This run uses the IHP SG13G2 PDK with a modified .lib file. The gates' delay, capacitance and power values were changed, so the results differ from those of the original IHP SG13G2. The other PDK files (.lef, .gds, wire RC) are unchanged.

==> src/rtl/rom_arbiter.sv <==
// Shares one rom_wrapper between requesters A and B; responses arrive ROM_LATENCY+1 cycles after the handshake.
// One grant per cycle, no response backpressure; defining ROM_ARB_FIXED_PRIO_EN makes A always win contention.
module rom_arbiter #(
  parameter int DATA_WIDTH  = 8,
  parameter int ADDR_WIDTH  = 10,
  parameter int ROM_LATENCY = 2   // legal 1..4
) (
  input  logic                  clk,
  input  logic                  reset,
  input  logic                  enable,
  input  logic                  a_valid,
  input  logic [ADDR_WIDTH-1:0] a_addr,
  output logic                  a_ready,
  output logic                  a_rsp_valid,
  output logic [DATA_WIDTH-1:0] a_rsp_data,
  input  logic                  b_valid,
  input  logic [ADDR_WIDTH-1:0] b_addr,
  output logic                  b_ready,
  output logic                  b_rsp_valid,
  output logic [DATA_WIDTH-1:0] b_rsp_data,
  output logic                  rom_cs,
  output logic [ADDR_WIDTH-1:0] rom_addr,
  input  logic [DATA_WIDTH-1:0] rom_dout,
  output logic                  busy
);

  logic                   grant_a, grant_b;
  logic [ROM_LATENCY-1:0] tag_vld_q, tag_vld_d;
  logic [ROM_LATENCY-1:0] tag_own_q, tag_own_d;   // owner bit: 1 = B
  logic [ADDR_WIDTH-1:0]  rom_addr_q, rom_addr_d;
  logic                   a_rsp_valid_q, a_rsp_valid_d;
  logic                   b_rsp_valid_q, b_rsp_valid_d;
  logic [DATA_WIDTH-1:0]  a_rsp_data_q, a_rsp_data_d;
  logic [DATA_WIDTH-1:0]  b_rsp_data_q, b_rsp_data_d;
  logic                   busy_q, busy_d;
`ifndef ROM_ARB_FIXED_PRIO_EN
  logic                   last_grant_q, last_grant_d;   // 1 = B won the last handshake
`endif

  always_comb begin
    grant_a = 1'b0;
    grant_b = 1'b0;
    if (!reset && enable) begin
`ifdef ROM_ARB_FIXED_PRIO_EN
      if (a_valid)      grant_a = 1'b1;
      else if (b_valid) grant_b = 1'b1;
`else
      if (a_valid && b_valid) begin
        grant_a = last_grant_q;
        grant_b = !last_grant_q;
      end else begin
        grant_a = a_valid;
        grant_b = b_valid;
      end
`endif
    end
  end

`ifndef ROM_ARB_FIXED_PRIO_EN
  always_comb begin
    last_grant_d = last_grant_q;
    if (grant_a)      last_grant_d = 1'b0;
    else if (grant_b) last_grant_d = 1'b1;
  end
`endif

  // Idle cycles keep the last issued address on the ROM bus to avoid toggling.
  always_comb begin
    rom_addr_d = rom_addr_q;
    if (grant_a)      rom_addr_d = a_addr;
    else if (grant_b) rom_addr_d = b_addr;
  end

  always_comb begin
    tag_vld_d    = '0;
    tag_own_d    = '0;
    tag_vld_d[0] = grant_a | grant_b;
    tag_own_d[0] = grant_b;
    for (int i = 1; i < ROM_LATENCY; i++) begin
      tag_vld_d[i] = tag_vld_q[i-1];
      tag_own_d[i] = tag_own_q[i-1];
    end
    a_rsp_valid_d = tag_vld_q[ROM_LATENCY-1] && !tag_own_q[ROM_LATENCY-1];
    b_rsp_valid_d = tag_vld_q[ROM_LATENCY-1] &&  tag_own_q[ROM_LATENCY-1];
    a_rsp_data_d  = a_rsp_valid_d ? rom_dout : a_rsp_data_q;
    b_rsp_data_d  = b_rsp_valid_d ? rom_dout : b_rsp_data_q;
    busy_d        = |tag_vld_q;
  end

  always_ff @(posedge clk) begin
    if (reset) begin
      tag_vld_q     <= '0;
      tag_own_q     <= '0;
      rom_addr_q    <= '0;
      a_rsp_valid_q <= 1'b0;
      b_rsp_valid_q <= 1'b0;
      a_rsp_data_q  <= '0;
      b_rsp_data_q  <= '0;
      busy_q        <= 1'b0;
`ifndef ROM_ARB_FIXED_PRIO_EN
      last_grant_q  <= 1'b1;
`endif
    end else begin
      tag_vld_q     <= tag_vld_d;
      tag_own_q     <= tag_own_d;
      rom_addr_q    <= rom_addr_d;
      a_rsp_valid_q <= a_rsp_valid_d;
      b_rsp_valid_q <= b_rsp_valid_d;
      a_rsp_data_q  <= a_rsp_data_d;
      b_rsp_data_q  <= b_rsp_data_d;
      busy_q        <= busy_d;
`ifndef ROM_ARB_FIXED_PRIO_EN
      last_grant_q  <= last_grant_d;
`endif
    end
  end

  assign a_ready     = grant_a;
  assign b_ready     = grant_b;
  assign rom_cs      = grant_a | grant_b;
  assign rom_addr    = rom_addr_d;
  assign a_rsp_valid = a_rsp_valid_q;
  assign b_rsp_valid = b_rsp_valid_q;
  assign a_rsp_data  = a_rsp_data_q;
  assign b_rsp_data  = b_rsp_data_q;
  assign busy        = busy_q;

endmodule

==> config.mk <==
export PLATFORM = ihp-sg13g2
export DESIGN_NAME = rom_arbiter
export DESIGN_NICKNAME = d
export VERILOG_FILES = /design/src/rtl/rom_arbiter.sv
export SDC_FILE = /design/constraint.sdc
export NUM_CORES = 1
export LEC_CHECK = 0
export BUFFER_PORTS_ARGS = -buffer_cell sg13g2_buf_2
export CAP_MARGIN = 20
export CELL_PAD_IN_SITES_DETAIL_PLACEMENT = 0
export CELL_PAD_IN_SITES_GLOBAL_PLACEMENT = 2
export CORE_UTILIZATION = 32
export CTS_BUF_LIST = sg13g2_buf_4 sg13g2_buf_8
export CTS_CLUSTER_SIZE = 5
export DETAILED_ROUTE_END_ITERATION = 6
export LIB_FILES = /design/modified/sg13g2_stdcell_typ_1p20V_25C.lib
export PLACE_DENSITY = 0.79
export SETUP_SLACK_MARGIN = 0.1
export SLEW_MARGIN = 5
export SYNTH_ARGS = -nofsm -noshare
export SYNTH_HDL_FRONTEND = slang
export SYNTH_SLANG_ARGS = --single-unit
==> constraint.sdc <==
create_clock -name clk -period 2 [get_ports clk]
set_input_delay 0.2 -clock clk [delete_from_list [all_inputs] [get_ports clk]]
set_output_delay 0.2 -clock clk [all_outputs]
set_load 0.01 [all_outputs]
==> ihp-sg13g2_excerpts/config.mk <==
# From ihp-sg13g2/config.mk (excerpt)
# A value set with ?= is a default, which the design's own settings replace.
export DONT_USE_CELLS += \
sg13g2_lgcp_1 \
sg13g2_sighold \
sg13g2_slgcp_1 \
sg13g2_dfrbp_2
export MIN_ROUTING_LAYER    ?= Metal2
export MAX_ROUTING_LAYER    ?= Metal5
==> ihp-sg13g2_excerpts/tech.lef <==
# From ihp-sg13g2/lef/sg13g2_tech.lef (excerpt)
LAYER Metal1
  TYPE ROUTING ;
  DIRECTION HORIZONTAL ;
  PITCH 0.42 ;
  WIDTH 0.16 ;
END Metal1
LAYER Metal2
  TYPE ROUTING ;
  DIRECTION VERTICAL ;
  PITCH 0.48 ;
  WIDTH 0.20 ;
END Metal2
LAYER Metal3
  TYPE ROUTING ;
  DIRECTION HORIZONTAL ;
  PITCH 0.42 ;
  WIDTH 0.20 ;
END Metal3
LAYER Metal4
  TYPE ROUTING ;
  DIRECTION VERTICAL ;
  PITCH 0.48 ;
  WIDTH 0.20 ;
END Metal4
LAYER Metal5
  TYPE ROUTING ;
  DIRECTION HORIZONTAL ;
  PITCH 0.42 ;
  WIDTH 0.20 ;
END Metal5
# From ihp-sg13g2/lef/sg13g2_stdcell.lef (excerpt)
SITE CoreSite
  CLASS CORE ;
  SIZE 0.48 BY 3.78 ;
END CoreSite
==> ihp-sg13g2_excerpts/setRC.tcl <==
# From ihp-sg13g2/setRC.tcl (excerpt)
# kohm/um and pF/um, for estimates until the routed wires are extracted.
set_layer_rc -layer Metal2 -resistance 2.53519E-03 -capacitance 1.69121E-04
set_layer_rc -layer Metal3 -resistance 1.54329E-03 -capacitance 1.82832E-04
set_layer_rc -layer Metal4 -resistance 6.31424E-04 -capacitance 1.66454E-04
set_layer_rc -layer Metal5 -resistance 6.84051E-04 -capacitance 8.57431E-05
set_wire_rc -signal -resistance 2.07259E-03 -capacitance 1.73072E-04
set_wire_rc -clock -resistance 2.48603E-03 -capacitance 1.44812E-04
==> ihp-sg13g2_excerpts/modified/cells.lib <==
/* modified .lib: these are not the original PDK's values */
/* An excerpt, not the whole library; the values are the modified ones that the flow read. It holds,
   for a selection of cell families, the type with the most instances after synthesis (run 1). It
   also covers part of the worst setup path after synthesis (run 1). Delay tables are given for some
   arcs of that path, cut to the rows and columns near its slews and loads. Where several tables fit
   an arc's edges, the slowest sets its delay; tables that set no delay on this path are left out.
   Further tables are examples, with their first few index points only. Everything else is left out.
   */
/* /design/modified/sg13g2_stdcell_typ_1p20V_25C.lib (modified) */
library (sg13g2_stdcell_typ_1p20V_25C) {
  delay_model : table_lookup;
  capacitive_load_unit (1,pf);
  leakage_power_unit : "1pW";
  time_unit : "1ns";
  voltage_unit : "1V";
  nom_voltage : 1.2;
  power_lut_template (POWER_7x7ds1) {
    variable_1 : input_transition_time;
    variable_2 : total_output_net_capacitance;
  }
  lu_table_template (TIMING_DELAY_7x7ds1) {
    variable_1 : input_net_transition;
    variable_2 : total_output_net_capacitance;
  }
  power_lut_template (passive_POWER_7x1ds1) {
    variable_1 : input_transition_time;
  }
  cell (sg13g2_a21oi_1) {
    area : 9.072;
    cell_leakage_power : 129.359;
    pin (Y) {
      direction : "output";
      function : "!((A1*A2)+B1)";
    }
    pin (A1) {
      direction : "input";
      capacitance : 0.00325503;
    }
    pin (A2) {
      direction : "input";
      capacitance : 0.00329345;
    }
    pin (B1) {
      direction : "input";
      capacitance : 0.00310855;
    }
  }
  cell (sg13g2_a221oi_1) {
    area : 14.5152;
    pin (Y) {
      direction : "output";
      function : "!((A1*A2)+(B1*B2)+C1)";
      timing () {
        related_pin : "C1";
        timing_sense : negative_unate;
        timing_type : combinational;
        when : "(!A1 * !A2 * B1 * !B2)";
        cell_fall (TIMING_DELAY_7x7ds1) {
          index_1 ("0.0186, 0.0966, 0.174");
          index_2 ("0.001, 0.0234");
          values ( \
            "0.0271794, 0.0827918", \
            "0.0542659, 0.133101", \
            "0.0688965, 0.171015" \
          );
        }
      }
    }
    pin (A1) {
      direction : "input";
      capacitance : 0.00320387;
    }
    pin (A2) {
      direction : "input";
      capacitance : 0.00324267;
    }
    pin (B1) {
      direction : "input";
      capacitance : 0.00315849;
    }
    pin (B2) {
      direction : "input";
      capacitance : 0.00326224;
    }
    pin (C1) {
      direction : "input";
      capacitance : 0.00308437;
    }
  }
  cell (sg13g2_and2_1) {
    area : 9.072;
    cell_leakage_power : 148.619;
    pin (X) {
      direction : "output";
      function : "(A*B)";
      timing () {
        related_pin : "A";
        timing_sense : positive_unate;
        timing_type : combinational;
        cell_rise (TIMING_DELAY_7x7ds1) {
          index_1 ("0.0186, 0.0966");
          index_2 ("0.001, 0.0234");
          values ( \
            "0.0954684, 0.194518", \
            "0.141822, 0.242273" \
          );
        }
      }
    }
    pin (A) {
      direction : "input";
      capacitance : 0.00244086;
    }
    pin (B) {
      direction : "input";
      capacitance : 0.00243468;
    }
  }
  cell (sg13g2_buf_1) {
    area : 7.2576;
    cell_leakage_power : 68.3965;
    pin (X) {
      direction : "output";
      function : "A";
    }
    pin (A) {
      direction : "input";
      capacitance : 0.00239919;
    }
  }
  cell (sg13g2_buf_8) {
    area : 23.5872;
    pin (X) {
      direction : "output";
      function : "A";
      timing () {
        related_pin : "A";
        timing_sense : positive_unate;
        timing_type : combinational;
        cell_rise (TIMING_DELAY_7x7ds1) {
          index_1 ("0.0966, 0.174");
          index_2 ("0.001, 0.1872, 0.312");
          values ( \
            "0.149886, 0.268312, 0.338261", \
            "0.189242, 0.31081, 0.380608" \
          );
        }
      }
    }
    pin (A) {
      direction : "input";
      capacitance : 0.00907973;
    }
  }
  cell (sg13g2_dfrbpq_1) {
    area : 48.9888;
    cell_leakage_power : 673.881;
    pin (Q) {
      direction : "output";
      function : "IQ";
      timing () {
        related_pin : "CLK";
        timing_sense : non_unate;
        timing_type : rising_edge;
        cell_rise (TIMING_DELAY_7x7ds1) {
          index_1 ("0.0186, 0.0966, 0.174");
          index_2 ("0.001, 0.0234, 0.039");
          values ( \
            "0.303245, 0.429819, 0.513852", \
            "0.376133, 0.503822, 0.58808", \
            "0.425931, 0.553385, 0.637622" \
          );
        }
      }
    }
    pin (CLK) {
      direction : "input";
      capacitance : 0.00360058;
      internal_power () {
        rise_power (passive_POWER_7x1ds1) {
          index_1 ("0.0186, 0.0966");
          values ( \
            "0.00762229, 0.00735574" \
          );
        }
      }
    }
    pin (D) {
      direction : "input";
      capacitance : 0.00184551;
    }
    pin (RESET_B) {
      direction : "input";
      capacitance : 0.00661266;
    }
    ff (IQ,IQN) {
      clear : "RESET_B'";
      clocked_on : "CLK";
      next_state : "D";
    }
  }
  cell (sg13g2_inv_1) {
    area : 5.4432;
    cell_leakage_power : 74.9738;
    pin (Y) {
      direction : "output";
      function : "!(A)";
    }
    pin (A) {
      direction : "input";
      capacitance : 0.00378503;
    }
  }
  cell (sg13g2_inv_2) {
    area : 7.2576;
    pin (Y) {
      direction : "output";
      function : "!(A)";
      timing () {
        related_pin : "A";
        timing_sense : negative_unate;
        timing_type : combinational;
        cell_rise (TIMING_DELAY_7x7ds1) {
          index_1 ("0.0966, 0.174, 0.3294");
          index_2 ("0.001, 0.0468");
          values ( \
            "0.046119, 0.173601", \
            "0.0566173, 0.219344", \
            "0.0691498, 0.290559" \
          );
        }
      }
    }
    pin (A) {
      direction : "input";
      capacitance : 0.00749084;
    }
  }
  cell (sg13g2_nand2_1) {
    area : 7.2576;
    cell_leakage_power : 86.1203;
    pin (Y) {
      direction : "output";
      function : "!(A*B)";
      internal_power () {
        related_pin : "B";
        rise_power (POWER_7x7ds1) {
          index_1 ("0.0186, 0.0966");
          index_2 ("0.001, 0.0234");
          values ( \
            "0.00143861, 0.00154742", \
            "0.00132611, 0.00144703" \
          );
        }
      }
    }
    pin (A) {
      direction : "input";
      capacitance : 0.00331882;
    }
    pin (B) {
      direction : "input";
      capacitance : 0.00342484;
    }
  }
  cell (sg13g2_nand3_1) {
    area : 9.072;
    pin (Y) {
      direction : "output";
      function : "!(A*B*C)";
      timing () {
        related_pin : "B";
        timing_sense : negative_unate;
        timing_type : combinational;
        cell_fall (TIMING_DELAY_7x7ds1) {
          index_1 ("0.0186, 0.0966");
          index_2 ("0.001, 0.0234");
          values ( \
            "0.0815716, 0.288624", \
            "0.12133, 0.341289" \
          );
        }
      }
    }
    pin (A) {
      direction : "input";
      capacitance : 0.00331174;
    }
    pin (B) {
      direction : "input";
      capacitance : 0.00346091;
    }
    pin (C) {
      direction : "input";
      capacitance : 0.00342605;
    }
  }
  cell (sg13g2_nor2_1) {
    area : 7.2576;
    cell_leakage_power : 94.5328;
    pin (Y) {
      direction : "output";
      function : "!(A+B)";
      internal_power () {
        related_pin : "B";
        rise_power (POWER_7x7ds1) {
          index_1 ("0.0186, 0.0966, 0.174");
          index_2 ("0.001, 0.0234, 0.039");
          values ( \
            "0.00135263, 0.00160562, 0.00160714", \
            "0.00130212, 0.00145224, 0.00147375", \
            "0.00139542, 0.00143885, 0.00145038" \
          );
        }
      }
    }
    pin (A) {
      direction : "input";
      capacitance : 0.00291905;
    }
    pin (B) {
      direction : "input";
      capacitance : 0.0028023;
    }
  }
  cell (sg13g2_nor3_2) {
    area : 16.3296;
    pin (Y) {
      direction : "output";
      function : "!(A+B+C)";
      timing () {
        related_pin : "B";
        timing_sense : negative_unate;
        timing_type : combinational;
        cell_rise (TIMING_DELAY_7x7ds1) {
          index_1 ("0.0966, 0.174");
          index_2 ("0.001, 0.0468, 0.078");
          values ( \
            "0.122264, 0.408929, 0.597704", \
            "0.142213, 0.444805, 0.63394" \
          );
        }
      }
    }
    pin (A) {
      direction : "input";
      capacitance : 0.0055293;
    }
    pin (B) {
      direction : "input";
      capacitance : 0.00552173;
    }
    pin (C) {
      direction : "input";
      capacitance : 0.00534898;
    }
  }
  cell (sg13g2_tiehi) {
    area : 7.2576;
    cell_leakage_power : 40.0656;
    pin (L_HI) {
      direction : "output";
      function : "1";
    }
  }
}
Results with the modified .lib:
Use of the excerpt's cells after synthesis (run 1)
Cells by type: nand2_1 (count 36, total area 261.3 µm²); dfrbpq_1 (count 34, total area 1665.6 µm²); nor2_1 (count 22, total area 159.7 µm²); a21oi_1 (count 17, total area 154.2 µm²); and2_1 (count 12, total area 108.9 µm²); a221oi_1 (count 10, total area 145.2 µm²); nor3_2 (count 8, total area 130.6 µm²); buf_1 (count 6, total area 43.5 µm²); buf_8 (count 2, total area 47.2 µm²); nand3_1 (count 2, total area 18.1 µm²); inv_1 (count 2, total area 10.9 µm²); inv_2 (count 1, total area 7.3 µm²); tiehi (count 1, total area 7.3 µm²); other types (6) (count 14, total area 152.4 µm²); all cells (count 167, total area 2912.1 µm²).

Cell delays on the worst setup path before layout (run 1)
Ideal clock, no wire load.

Path type: register to register. Clock arrival at the launching flip-flop: 0.0000 ns.

Arcs: dfrbpq_1 (arc CLK to Q, transitions rise to rise, input slew 0.0000 ns, load 0.0089 pF, cell delay 0.3302 ns, output arrival 0.3302 ns); nand2b_1 (arc A_N to Y, transitions rise to rise, input slew 0.0919 ns, load 0.0036 pF, cell delay 0.1393 ns, output arrival 0.4695 ns); nand3_1 (arc B to Y, transitions rise to fall, input slew 0.0456 ns, load 0.0166 pF, cell delay 0.2424 ns, output arrival 0.7120 ns); inv_2 (arc A to Y, transitions fall to rise, input slew 0.2433 ns, load 0.0156 pF, cell delay 0.1223 ns, output arrival 0.8342 ns); buf_8 (arc A to X, transitions rise to rise, input slew 0.1028 ns, load 0.0385 pF, cell delay 0.1770 ns, output arrival 1.0112 ns); a221oi_1 (arc C1 to Y, transitions rise to fall, input slew 0.0576 ns, load 0.0085 pF, cell delay 0.0632 ns, output arrival 1.0744 ns); nor3_2 (arc B to Y, transitions fall to rise, input slew 0.1197 ns, load 0.0018 pF, cell delay 0.1335 ns, output arrival 1.2079 ns).

Arrival: 1.2079 ns. Data required time: 1.7309 ns. Path slack: 0.5231 ns.

Results with the modified .lib:
==> results.cfg, run 1 <==
[worst_hold_path]
hp-start = reset
worst_hold_path.num_cells = 2
worstHoldEndpoint = a_rsp_data[2]$_SDFFE_PP0P_
hold_path_class = input port to flop

[worst_setup_path]
worstPathArrival_ps = 1950
timing.reg2reg.setup_slack_ps = 130
cp-start-kind = flop
required_time_at_the_worst_slack_endpoint_ps = 1800
timing_worst_setup_path_type = flop to output port
endpoint_kind = output port
r2r_cells = 8
crit_path_max_fanout = 7
timing.rr.start = last_grant_q$_SDFFE_PP1P_
crit_path_cell_trace = nand2b_1 > nand3_1 > inv_2 > buf_8 > a221oi_1 > nor2_1 > buf_2
cpPeakStageDelay_ps = 410
worstReg2RegEnd = rom_addr_q[6]$_SDFF_PP0_
crit_slowest_cell = dfrbpq_2

[grt]
via_count_of_the_first_global_routing_pass = 1501
antenna_found_initial = 0
grt_start_max_net_pins = 9
grt_first_pass_wirelength_mm = 9.89
total_routing_usage_gr = 0.0541
grt.overflow.total = 0

[final_layout]
flow.area_growth_from_synthesis_pct = 40.6
final_core_util = 0.475
nNetsFinal = 327
mostFrequentLayoutCell = buf_2
share_of_layout_cells_above_drive_strength_1 = 0.346
antenna_cells = 0
most_frequent_cells_in_the_layout = buf_2 (68), nand2_1 (35), tiehi (34)

[drt]
route.final.wire_length_mm = 6.54
vias_per_cell = 4.71
drtPass1Iterations = 4
drt-initial-drc-count = 43
avgRoutedWirePerCell_microns = 22.0
ant_nets = 0
routed-via-count = 1404
drcViolationCount = 0

[run]
timing.max_cap.violations = 0

[sta]
clock_skew_ps = 3.79
finalHoldViolations = 0
unrepaired_setup_endpoints_after_global_routing = true
drv_fanout = 0
period_share = 1.07
setup_ws_ps = -150
normalized_max_slew_margin = 0.787
final-max-slew-violation-count = 0
period_needed_ps = 2150
count_of_final_setup_violators = 12
achievable-frequency_ghz = 0.465
final.setup.tns_ps = -1150
tightest_slew_ps = 535

[clock_network]
clk_pin_slew_ps = 70
htree_levels = 3
clock_tree.root_cell = buf_4
cts_buffers = 9
cts.sinks = 34
cts-root-to-sink-buffers = 2
cts_tree = built
worstSkewPairLatency_ps = 400

[pwr]
vdd_drop_max_mv = 2.75
total_leakage_power_nw = 219
cellPowerDensity_nw_per_um2 = 274

[logic_synthesis]
synth.distinct_cells = 19
synth.avg_cell_area_sq_um = 17.4
synth.yosys.warnings = 1
synth.ff_latch_count = 34
post_synth_instance_area_sq_um = 2910
syn_inst = 167
synth_sequential_area_ratio = 0.572

[run_status]
failed_checks = negative setup slack
run_status = finished, violations left

[die]
boundaryPins = 65
dieArea_sq_um = 17000
die_height_microns = 130
die_x_microns = 130
core-area_sq_um = 8620
fp-row-count = 24
well_tap_count = 0
initial_core_util = 0.338

[placed_design]
buffer_ports.inserted = 64
dp.final_hpwl_mm = 5.07
gp_congestion = 0.521
## report_power, final
part | switching (mW) | internal (mW)
Combinational | 0.0777 | 0.0535
Sequential | 0.00645 | 0.648
Clock | 0.192 | 0.143
## worst max-delay path by stage
stage / startpoint / slack, ps / end
4_1_cts: last_grant_q$_SDFFE_PP1P_ / -120 / rom_addr[7]
6_report: last_grant_q$_SDFFE_PP1P_ / -150 / rom_addr[1]
5_1_grt: last_grant_q$_SDFFE_PP1P_ / -310 / rom_addr[1]
3_5_place_dp: reset / 120 / rom_addr[7]
3_3_place_gp: enable / 240 / rom_addr[1]
2_1_floorplan: last_grant_q$_SDFFE_PP1P_ / 520 / rom_addr_q[1]$_SDFF_PP0_
## through the flow
step / setup slack, ps / instance area [sq um] / cells / total power, mW / hold WS [ps]
3_5_place_dp: 120 / 3700 / 267 / 0.783 / 470
3_3_place_gp: 240 / 3700 / 267 / 0.783 / 457
6_report: -150 / 4100 / 298 / 1.12 / 55.1
2_1_floorplan: 523 / 3150 / 200 / 0.729 / 372
4_1_cts: -118 / 4040 / 298 / 1.13 / 48.7
5_1_grt: -309 / 4100 / 298 / 1.18 / 25.6
## routing by layer
layer | vias up | routed length (microns) | share of wire | GRT usage
Metal5 | - | 0 | 0 | 0
Metal4 | 0 | 51 | 0.0078 | 0
Metal3 | 10 | 2680 | 0.41 | 0.0800
Metal2 | 586 | 3820 | 0.58 | 0.145
Metal1 | 808 | - | - | -
## state kept, by name, summed over array words and instances (netlist names)
register      cells
rom_addr_q       10
busy              1
b_rsp_valid       1
a_rsp_data        8
last_grant_q      1
b_rsp_data        8
a_rsp_valid       1
tag_vld_q         2
tag_own_q         2
## final cells by class
cell class                      instances  area (sq um)
Inverter                                3          18.1
Fill cell                             554          4530
Multi-Input combinational cell        118          1110
Tie cell                               34           247
Clock buffer                            9           131
Timing Repair Buffer                   94           887
Clock inverter                          6          32.7
Sequential cell                        34          1670
## cells by family (layout without fill, tap and decap cells)
kind of cell / after synthesis / in the layout / share of synthesized area
compound gates: 27 / 27 / 0.103
buf+inv: 14 / 112 / 0.0523
flops: 34 / 34 / 0.572
other cells: 1 / 34 / 0.00249
simple gates: 91 / 91 / 0.270
## Yosys cell counts
master / n / share of area
buf_4: 3 / 0.015
tiehi: 1 / 0.0025
nand2b_1: 2 / 0.0062
inv_2: 1 / 0.0025
buf_8: 2 / 0.016
buf_1: 6 / 0.015
a21oi_1: 17 / 0.053
nor3_2: 8 / 0.045
nor2b_1: 3 / 0.0093
nor2_1: 22 / 0.055
and2_1: 12 / 0.037
nand3_1: 2 / 0.0062
nor2_2: 3 / 0.011
inv_1: 2 / 0.0037
a221oi_1: 10 / 0.050
dfrbpq_1: 34 / 0.57
nand2_1: 36 / 0.090
nor3_1: 2 / 0.0062
nor2b_2: 1 / 0.0044
## critical path, delay by kind of cell, from the launching register on
kind | cells | cell delay, ps
flip-flops | 1 | 410
buffers and inverters | 3 | 550
AO/OA/AOI/OAI | 1 | 60
AND/OR/NAND/NOR | 3 | 530
## what timing repair did
action / CTS / global route
resized for setup: 13 / 7
endpoints found under the setup margin: 12 / 14
hold buffers: 0 / 0
setup buffers: 16 / 3
pin swaps: 10 / 6
gates cloned: 0 / 0
(Power assumes the default switching activity.)
==> inputs of run 2 (changes only) <==
--- a/config.mk
+++ b/config.mk
@@ -16,6 +16,7 @@
 export LIB_FILES = /design/modified/sg13g2_stdcell_typ_1p20V_25C.lib
 export PLACE_DENSITY = 0.79
 export SETUP_SLACK_MARGIN = 0.1
+export SKIP_CTS_REPAIR_TIMING = 1
 export SLEW_MARGIN = 5
 export SYNTH_ARGS = -nofsm -noshare
 export SYNTH_HDL_FRONTEND = slang
Results with the modified .lib:
==> results.cfg, run 2 (synthesis results as in run 1) <==
[run_status]
run_status = finished, violations left
failed_checks = negative setup slack

[grt]
grt_start_max_net_pins = 9
via_count_of_the_first_global_routing_pass = 1424
grt.overflow.total = 0
total_routing_usage_gr = 0.0523
grt_first_pass_wirelength_mm = 9.48
antenna_found_initial = 0

[sta]
achievable-frequency_ghz = 0.460
final-max-slew-violation-count = 0
finalHoldViolations = 0
drv_fanout = 0
count_of_final_setup_violators = 10
unrepaired_setup_endpoints_after_global_routing = true
period_share = 1.09
clock_skew_ps = 3.75
normalized_max_slew_margin = 0.787
period_needed_ps = 2170
final.setup.tns_ps = -1410
tightest_slew_ps = 535
setup_ws_ps = -175

[worst_hold_path]
worst_hold_path.num_cells = 2
worstHoldEndpoint = a_rsp_data[2]$_SDFFE_PP0P_
hold_path_class = input port to flop
hp-start = reset

[drt]
drcViolationCount = 0
ant_nets = 0
route.final.wire_length_mm = 6.38
routed-via-count = 1377
drtPass1Iterations = 3
vias_per_cell = 4.73
avgRoutedWirePerCell_microns = 21.9
drt-initial-drc-count = 50

[final_layout]
flow.area_growth_from_synthesis_pct = 37.1
seq_area_sq_um = 1670
largest_reg_flops = 10
nFillCells = 562
mostFrequentLayoutCell = buf_2
layout.cells.non_filler = 291
largest_register = rom_addr_q
antenna_cells = 0
nNetsFinal = 320
most_frequent_cells_in_the_layout = buf_2 (69), nand2_1 (35), tiehi (34)
share_of_layout_cells_above_drive_strength_1 = 0.330
multi_input_comb_area_sq_um = 1090

[clock_network]
cts_buffers = 9
worstSkewPairLatency_ps = 400
htree_levels = 3
clock_tree.root_cell = buf_4
cts.sinks = 34
clk_pin_slew_ps = 70
cts-root-to-sink-buffers = 2
cts_tree = built

[worst_setup_path]
cp-start-kind = flop
timing_worst_setup_path_type = flop to output port
crit_path_max_fanout = 6
timing.rr.start = last_grant_q$_SDFFE_PP1P_
worstReg2RegEnd = rom_addr_q[9]$_SDFF_PP0_
r2r_cells = 7
crit_slowest_cell = dfrbpq_2
worstPathArrival_ps = 1970
required_time_at_the_worst_slack_endpoint_ps = 1800
cpPeakStageDelay_ps = 400
cpLargestDelayFamily = buffers and inverters
timing.reg2reg.setup_slack_ps = 190
crit_path_cell_trace = nand2b_1 > nand3_1 > inv_2 > buf_8 > a221oi_1 > nor2_1 > buf_2
crit_buf_inv = 3
endpoint_kind = output port

[pwr]
cellPowerDensity_nw_per_um2 = 278
share_seq_of_total_power = 0.589
cell_internal_pwr_uw = 838
switching_share = 0.245
vdd_drop_max_mv = 3.95
total_leakage_power_nw = 222
share_of_power_burned_in_combinational_logic = 0.109
power.clock.fraction = 0.302
netSwitchingPower_uw = 272

[placed_design]
gp_congestion = 0.521
dp_cells = 267
buffer_ports.inserted = 64
dp.final_hpwl_mm = 5.07

[die]
dieArea_sq_um = 17000
boundaryPins = 65
core-area_sq_um = 8620
die_x_microns = 130
initial_core_util = 0.338
die_height_microns = 130
fp-row-count = 24
well_tap_count = 0

[run]
timing.max_cap.violations = 0
[run 2: cell type report]
| class | count | share of cell area |
|---|---|---|
| Inverter | 3 | 0.00455 |
| Timing Repair Buffer | 87 | 0.202 |
| Tie cell | 34 | 0.0618 |
| Clock buffer | 9 | 0.0327 |
| Multi-Input combinational cell | 118 | 0.273 |
| Clock inverter | 6 | 0.00818 |
| Sequential cell | 34 | 0.418 |
[run 2: power by group through the flow]
stage	sequential [mW]	clock, mW	combinational (mW)
finish	0.655	0.335	0.121
global route	0.655	0.378	0.137
CTS	0.654	0.350	0.115
detailed placement	0.668	0	0.115
global placement	0.668	0	0.115
floorplan	0.667	0	0.0620
[run 2: worst max-delay path by stage]
| stage | from | slack, ps | depth (start not counted) | to |
|---|---|---|---|---|
| floorplan | last_grant_q$_SDFFE_PP1P_ | 520 | 6 | rom_addr_q[1]$_SDFF_PP0_ |
| global placement | enable | 240 | 7 | rom_addr[1] |
| detailed placement | reset | 120 | 8 | rom_addr[7] |
| CTS | last_grant_q$_SDFFE_PP1P_ | -340 | 7 | rom_addr[7] |
| global route | last_grant_q$_SDFFE_PP1P_ | -340 | 7 | rom_addr[7] |
| finish | last_grant_q$_SDFFE_PP1P_ | -170 | 7 | rom_addr[7] |
[run 2: routing by layer]
| layer | routed length, microns | GRT usage | share of wire | vias to the layer above |
|---|---|---|---|---|
| Metal1 | - | - | - | 793 |
| Metal2 | 3770 | 0.141 | 0.59 | 580 |
| Metal3 | 2590 | 0.0769 | 0.41 | 4 |
| Metal4 | 21 | 0 | 0.0033 | 0 |
| Metal5 | 0 | 0 | 0 | - |
[run 2: through the flow]
stage	hold slack, ps	total power [mW]	setup WS [ps]	util	instance area, sq um
after floorplan	372	0.729	523	-	3150
after global placement	457	0.783	240	0.430	3700
after detailed placement	470	0.783	120	0.430	3700
after CTS	48.7	1.12	-344	0.448	3870
after global routing	25.6	1.17	-341	0.463	3990
final	54.5	1.11	-175	0.463	3990
